<file path="config.mk">
export PLATFORM = ihp-sg13g2
export DESIGN_NAME = mac_tx_framer
export DESIGN_NICKNAME = d
export VERILOG_FILES = /design/src/rtl/mac_tx_framer.sv
export SDC_FILE = /design/constraint.sdc
export NUM_CORES = 2
export LEC_CHECK = 0
export ABC_CLOCK_PERIOD_IN_PS = 2600
export BUFFER_PORTS_ARGS = -buffer_cell sg13g2_buf_2
export CAP_MARGIN = 20
export CORE_ASPECT_RATIO = 0.5
export CORE_MARGIN = 20
export CORE_UTILIZATION = 40
export DETAILED_ROUTE_END_ITERATION = 16
export PLACE_DENSITY_LB_ADDON = 0.12
export SLEW_MARGIN = 20
export SYNTH_ARGS = -nofsm -noshare
export SYNTH_HDL_FRONTEND = slang
export SYNTH_MEMORY_MAX_BITS = 65536
export SYNTH_SLANG_ARGS = --single-unit
</file>
<file path="constraint.sdc">
create_clock -name tx_clk -period 2.6 [get_ports tx_clk]
set_clock_uncertainty 0.15 [all_clocks]
set_input_delay 0.26 -clock tx_clk [delete_from_list [all_inputs] [get_ports tx_clk]]
set_output_delay 0.26 -clock tx_clk [all_outputs]
set_load 0.05 [all_outputs]
</file>
<file path="src/rtl/mac_tx_framer.sv">
// Store-and-forward MAC transmit framer: buffers whole frames, pads short ones, enforces inter-frame gap.
// Latency: a frame's last word written in cycle N raises tx_data_valid in cycle N+2 (from IDLE).
// Backpressure: none upstream (full/overflow flags only; writes while full are dropped); MAC paces byte 0 via tx_ack.
//
// Ports:
//   tx_clk, tx_reset             single clock, synchronous active-high reset
//   wr_data/wr_last/wr_en        write side: data word, end-of-frame flag, strobe
//   full, count, overflow        FIFO status (registered), sticky overflow/deadlock flag
//   tx_data, tx_data_valid       MAC client data and frame-in-progress strobe
//   tx_ack                       MAC accepted byte 0 (only observed while waiting for it)
//   frames_sent                  completed-frame counter, wraps at 2^16
module mac_tx_framer #(
    parameter int DATA_W     = 8,
    parameter int DEPTH_LOG2 = 9,
    parameter int MIN_FRAME  = 60,
    parameter int IFG        = 12
) (
    input  logic                  tx_clk,
    input  logic                  tx_reset,
    input  logic [DATA_W-1:0]     wr_data,
    input  logic                  wr_last,
    input  logic                  wr_en,
    output logic                  full,
    output logic [DEPTH_LOG2:0]   count,
    output logic                  overflow,
    output logic [DATA_W-1:0]     tx_data,
    output logic                  tx_data_valid,
    input  logic                  tx_ack,
    output logic [15:0]           frames_sent
);

    localparam int                DEPTH    = 1 << DEPTH_LOG2;
    localparam logic [DEPTH_LOG2:0] FULL_LVL = {1'b1, {DEPTH_LOG2{1'b0}}};
    localparam logic [16:0]       MIN_LEN  = 17'(MIN_FRAME);
    localparam logic [7:0]        IFG_LEN  = 8'(IFG);

    typedef enum logic [2:0] {
        S_IDLE,
        S_WAIT_ACK,
        S_SEND,
        S_PAD,
        S_GAP
    } state_t;

    // Each entry holds {last, data}.
    logic [DATA_W:0]         mem_q [DEPTH];

    logic [DEPTH_LOG2-1:0]   wr_ptr_q, wr_ptr_d;
    logic [DEPTH_LOG2-1:0]   rd_ptr_q, rd_ptr_d;
    logic [DEPTH_LOG2:0]     count_q, count_d;
    logic [DEPTH_LOG2:0]     pending_q, pending_d;
    logic                    full_q, full_d;
    logic                    overflow_q, overflow_d;
    state_t                  state_q, state_d;
    logic [15:0]             byte_cnt_q, byte_cnt_d;
    logic [15:0]             frames_q, frames_d;
    logic [7:0]              gap_cnt_q, gap_cnt_d;

    logic                    wr_acc;
    logic                    pop;
    logic                    flush;
    logic                    head_last;
    logic [DATA_W-1:0]       head_data;
    logic [15:0]             byte_inc;
    logic [16:0]             bytes_after;
    logic                    tx_valid_c;
    logic [DATA_W-1:0]       tx_data_c;

    // First-word-fall-through: the head word is read combinationally.
    assign head_data = mem_q[rd_ptr_q][DATA_W-1:0];
    assign head_last = mem_q[rd_ptr_q][DATA_W];

    assign wr_acc = wr_en & ~full_q;
    // A full FIFO holding no complete frame can never drain: discard it.
    assign flush  = full_q && (pending_q == '0);

    // Byte counter saturates; bytes_after is the unsaturated count including
    // the byte driven this cycle, used for the pad decision.
    assign byte_inc    = (byte_cnt_q == 16'hFFFF) ? 16'hFFFF : byte_cnt_q + 16'd1;
    assign bytes_after = {1'b0, byte_cnt_q} + 17'd1;

    always_comb begin
        state_d    = state_q;
        pop        = 1'b0;
        byte_cnt_d = byte_cnt_q;
        gap_cnt_d  = gap_cnt_q;
        tx_valid_c = 1'b0;
        tx_data_c  = '0;

        case (state_q)
            S_IDLE: begin
                if (pending_q != '0) begin
                    state_d = S_WAIT_ACK;
                end
            end
            S_WAIT_ACK: begin
                tx_valid_c = 1'b1;
                tx_data_c  = head_data;
                if (tx_ack) begin
                    pop        = 1'b1;
                    byte_cnt_d = 16'd1;
                    if (head_last) begin
                        state_d = (17'd1 < MIN_LEN) ? S_PAD : S_GAP;
                    end else begin
                        state_d = S_SEND;
                    end
                end
            end
            S_SEND: begin
                tx_valid_c = 1'b1;
                tx_data_c  = head_data;
                pop        = 1'b1;
                byte_cnt_d = byte_inc;
                if (head_last) begin
                    state_d = (bytes_after < MIN_LEN) ? S_PAD : S_GAP;
                end
            end
            S_PAD: begin
                tx_valid_c = 1'b1;
                byte_cnt_d = byte_inc;
                if (bytes_after >= MIN_LEN) begin
                    state_d = S_GAP;
                end
            end
            S_GAP: begin
                // Occupies IFG+1 cycles in total.
                if (gap_cnt_q == IFG_LEN) begin
                    state_d = S_IDLE;
                end else begin
                    gap_cnt_d = gap_cnt_q + 8'd1;
                end
            end
            default: begin
                state_d = S_IDLE;
            end
        endcase

        if (state_d == S_GAP && state_q != S_GAP) begin
            gap_cnt_d = 8'd0;
        end

        if (flush) begin
            state_d = S_IDLE;
        end
    end

    always_comb begin
        wr_ptr_d   = wr_ptr_q + DEPTH_LOG2'(wr_acc);
        rd_ptr_d   = rd_ptr_q + DEPTH_LOG2'(pop);
        count_d    = count_q + (DEPTH_LOG2+1)'(wr_acc) - (DEPTH_LOG2+1)'(pop);
        // Simultaneous frame-in and frame-out cancel out.
        pending_d  = pending_q + (DEPTH_LOG2+1)'(wr_acc & wr_last)
                               - (DEPTH_LOG2+1)'(pop & head_last);
        overflow_d = overflow_q | (wr_en & full_q) | flush;
        frames_d   = frames_q;
        if (state_d == S_GAP && state_q != S_GAP) begin
            frames_d = frames_q + 16'd1;
        end
        if (flush) begin
            wr_ptr_d = '0;
            rd_ptr_d = '0;
            count_d  = '0;
        end
        full_d = (count_d == FULL_LVL);
    end

    always_ff @(posedge tx_clk) begin
        if (tx_reset) begin
            wr_ptr_q   <= '0;
            rd_ptr_q   <= '0;
            count_q    <= '0;
            pending_q  <= '0;
            full_q     <= 1'b0;
            overflow_q <= 1'b0;
            state_q    <= S_IDLE;
            byte_cnt_q <= '0;
            frames_q   <= '0;
            gap_cnt_q  <= '0;
        end else begin
            wr_ptr_q   <= wr_ptr_d;
            rd_ptr_q   <= rd_ptr_d;
            count_q    <= count_d;
            pending_q  <= pending_d;
            full_q     <= full_d;
            overflow_q <= overflow_d;
            state_q    <= state_d;
            byte_cnt_q <= byte_cnt_d;
            frames_q   <= frames_d;
            gap_cnt_q  <= gap_cnt_d;
        end
    end

    // Storage needs no reset: the pointers define what is valid.
    always_ff @(posedge tx_clk) begin
        if (wr_acc) begin
            mem_q[wr_ptr_q] <= {wr_last, wr_data};
        end
    end

    assign full          = full_q;
    assign count         = count_q;
    assign overflow      = overflow_q;
    assign tx_data       = tx_data_c;
    assign tx_data_valid = tx_valid_c;
    assign frames_sent   = frames_q;

endmodule

</file>
==> flow_summary.toml <==
[outcome]
outcome = "complete, but fails checks"
violations = "max-fanout violations, negative setup slack"

[timing]
rsz0062_at_grt = "true"
finalCriticalPeriod_ns = 3.99
setup_slack_ns = -1.39
finalCritPeriodShare = 1.53
setup_tns_ns = -50.75
max_freq_ghz = 0.251
relSlewSlack = 0.714
drv_fanout = 4
slew_viol_final = 0
finalHoldViolations = 0
finalSetupViolations = 45
tightest_slew_ns = 0.718

[cts]
numCtsBuffers = 752
cts.sinks = 4691
cts_tree = "built"
clk_latency_ns = 0.54
htreeDepth = 7
cts_buffer_depth = 5
cts_root_buf = "buf_16"
clkTransAtPathRegs_ns = 0.03

[logic_synthesis]
yosysUniqueCellTypes = 39
synthFlopType = "dfrbpq_1"
yosys.area_share.simple = 0.0218
syn_area_um2 = 400000
synth-compound-area-share = 0.00569
ys_top_cells_by_area = "dfrbpq_1 57%, mux2_1 21%, mux4_1 14%"
postSynthCellCount = 13900
synth_comb_area_leader = "multiplexers"
synth_area_leader_cell = "dfrbpq_1"
synth_seq_cells = 4691
synth_mux_area_frac = 0.351
yosys_warnings = 1
synth_xor_area_frac = 0.00134
yosysSeqAreaShare = 0.575
syn_area_per_cell_um2 = 28.7
synth_top_area_share = 0.575

[critical_path]
crit_type = "reg2reg"
worstPathRequired_ns = 2.87
r2r-start = "rd_ptr_q[5]$_SDFF_PP0_"
crit_path_end_kind = "register"
slowest_stage = "a221oi_1"
crit_path_frequent_cell = "buf_4"
setup.worst_path.start = "rd_ptr_q[5]$_SDFF_PP0_"
cp_max_fo = 8
cp-start-kind = "register"
worst_path_largest_cell_delay_ns = 0.51
crit_path_cell_trace = "buf_8 > buf_4 > inv_1 > buf_4 > o21ai_1 > nor2_1 > nand4_1 > buf_4 > a21o_1 > a221oi_1 > a221oi_1 > buf_8 > buf_16 > nor4_2 > mux2_1"
worstPathArrival_ns = 4.26
r2r_cells = 15

[floorplanning]
taps = 0
die_height_um = 747
num_rows = 186
start_util = 0.402
design.core.area_um2 = 994000
num_io_pins = 50
dieArea_um2 = 1090000
die_x_mm = 1.45

[place]
place.gp.congestion = 0.459
dp.cells = 19800
postPlaceCellArea_um2 = 449000
io_buffers = 49
dp_hpwl_mm = 703

[power_and_ir_drop]
p_int_uw = 150000
power_density_nw_per_um2 = 367
p_sw_uw = 29500
p_sw_frac = 0.165
p_leak_uw = 35.3
comb_power_share = 0.067
p_clk_frac = 0.383
seqPwrFrac = 0.550
ir_drop_uv = 9270

[run]
drv_cap = 0

[routing]
ant_nets = 0
drtIter0Drc = 5004
via_per_inst = 6.08
wl_per_cell_um = 44.8
wl_metal3_mm = 466
route.vias.total = 125000
dr_wl_metal4_mm = 7.70
highest_layer = "Metal5"
wl_mm = 924
firstDrtPassIters = 5
drc = 0
metal2Wirelength_mm = 449

[final_layout]
design_area_um2 = 488000
final_cell_mix = "4697 x mux2_1, 4691 x tiehi, 4688 x dfrbpq_1"
fin_nets = 20600
layout_commonest_cell = "mux2_1"
area_growth_pct = 22.1
final.fill_count = 52000
drive_above_1_share = 0.115
utilization = 0.491
stdcell_count = 20600

[grt]
grt_max_degree = 9
grt_antenna_before_repair = 18
grt_pass1_wl_mm = 1290
grt_usage = 0.106
grt_overflow = 0
grt_pass1_vias = 141000

[hold_path]
min_path_type = "reg2reg"
hold_start = "mem_q[32][1]$_DFFE_PP_"
hold_depth = 1
[layout make-up]
cell class / count / area [µm²] / share of cell area
diodes: 15 / 81.6 / 0.000167
clock buffers: 806 / 36600 / 0.0749
inverters: 34 / 189 / 0.000386
multi-input cells: 7516 / 152000 / 0.312
flip-flops and latches: 4691 / 230000 / 0.471
tie cells: 4691 / 34000 / 0.0697
repair buffers: 2889 / 35200 / 0.0722
[metrics by stage]
| stage | setup WS, ns | power [µW] | hold WS (ns) |
|---|---|---|---|
| 2_1_floorplan | 0.173 | 107000 | 0.144 |
| 3_3_place_gp | -1.73 | 111000 | 0.133 |
| 3_5_place_dp | -1.72 | 111000 | 0.140 |
| 4_1_cts | -1.47 | 179000 | 0.0275 |
| 5_1_grt | -1.44 | 183000 | 0.0824 |
| 6_report | -1.39 | 179000 | 0.163 |
[power groups by stage]
stage / registers [µW] / clock network, µW / logic, µW
after detailed placement: 99300 / 0 / 11200
after global routing: 98500 / 71600 / 12800
after floorplan: 99300 / 0 / 7480
after CTS: 98500 / 68900 / 11800
final: 98600 / 68500 / 12000
after global placement: 99300 / 0 / 11300
[Yosys cell counts (25+ instances only)]
master / n
buf_8: 130
mux4_1: 1448
nor3_1: 26
mux2_1: 4708
buf_1: 730
nor2b_1: 50
buf_2: 593
buf_4: 217
nor2_1: 289
nand2b_1: 33
o21ai_1: 93
nand3_1: 32
and2_1: 64
nand2_1: 510
dfrbpq_1: 4691
inv_1: 33
a21oi_1: 86
xnor2_1: 25
[critical path, delay by kind of cell, from the launching register on]
kind                   cells  cell delay [ns]
AO/OA/AOI/OAI              4             1.20
flip-flops                 1             0.19
AND/OR/NAND/NOR            3             0.68
buffers and inverters      7             1.43
multiplexers               1             0.19
[what timing repair did]
item | 4_1_cts | 5_1_grt
hold endpoints to repair | 315 | 0
pin swaps | 28 | 21
setup buffers | 36 | 30
hold buffers | 16 | 0
setup endpoints to repair | 45 | 167
gates resized for setup | 218 | 95
[path summary, 6_finish.rpt]
path	to	slack, ns
hold reg to reg	mem_q[32][1]$_DFFE_PP_	0.16
hold / removal	mem_q[32][1]$_DFFE_PP_	0.16
setup reg to reg	frames_sent[14]$_SDFFE_PP0P_	-1.39
setup / recovery	frames_sent[14]$_SDFFE_PP0P_	-1.39
[flip-flops by register name, summed over array words and instances (netlist names)]
name	cells
count	10
wr_ptr_q	9
pending_q	10
rd_ptr_q	9
gap_cnt_q	8
frames_sent	16
mem_q	4608
overflow	1
full	1
state_q	3
byte_cnt_q	16
[metal layers]
metal / GRT usage / vias up
Metal5: 0.000593 / -
Metal4: 0.000524 / 44
Metal3: 0.198 / 948
Metal2: 0.227 / 59400
Metal1: - / 65100
[logic make-up (layout without fill, tap and decap cells)]
family / after synthesis / count (layout)
other cells: 1 / 4706
flops: 4691 / 4691
xor+xnor: 37 / 37
buf+inv: 1725 / 3729
simple gates: 1093 / 1093
compound gates: 230 / 230
mux: 6156 / 6156
(Power assumes the default switching activity.)
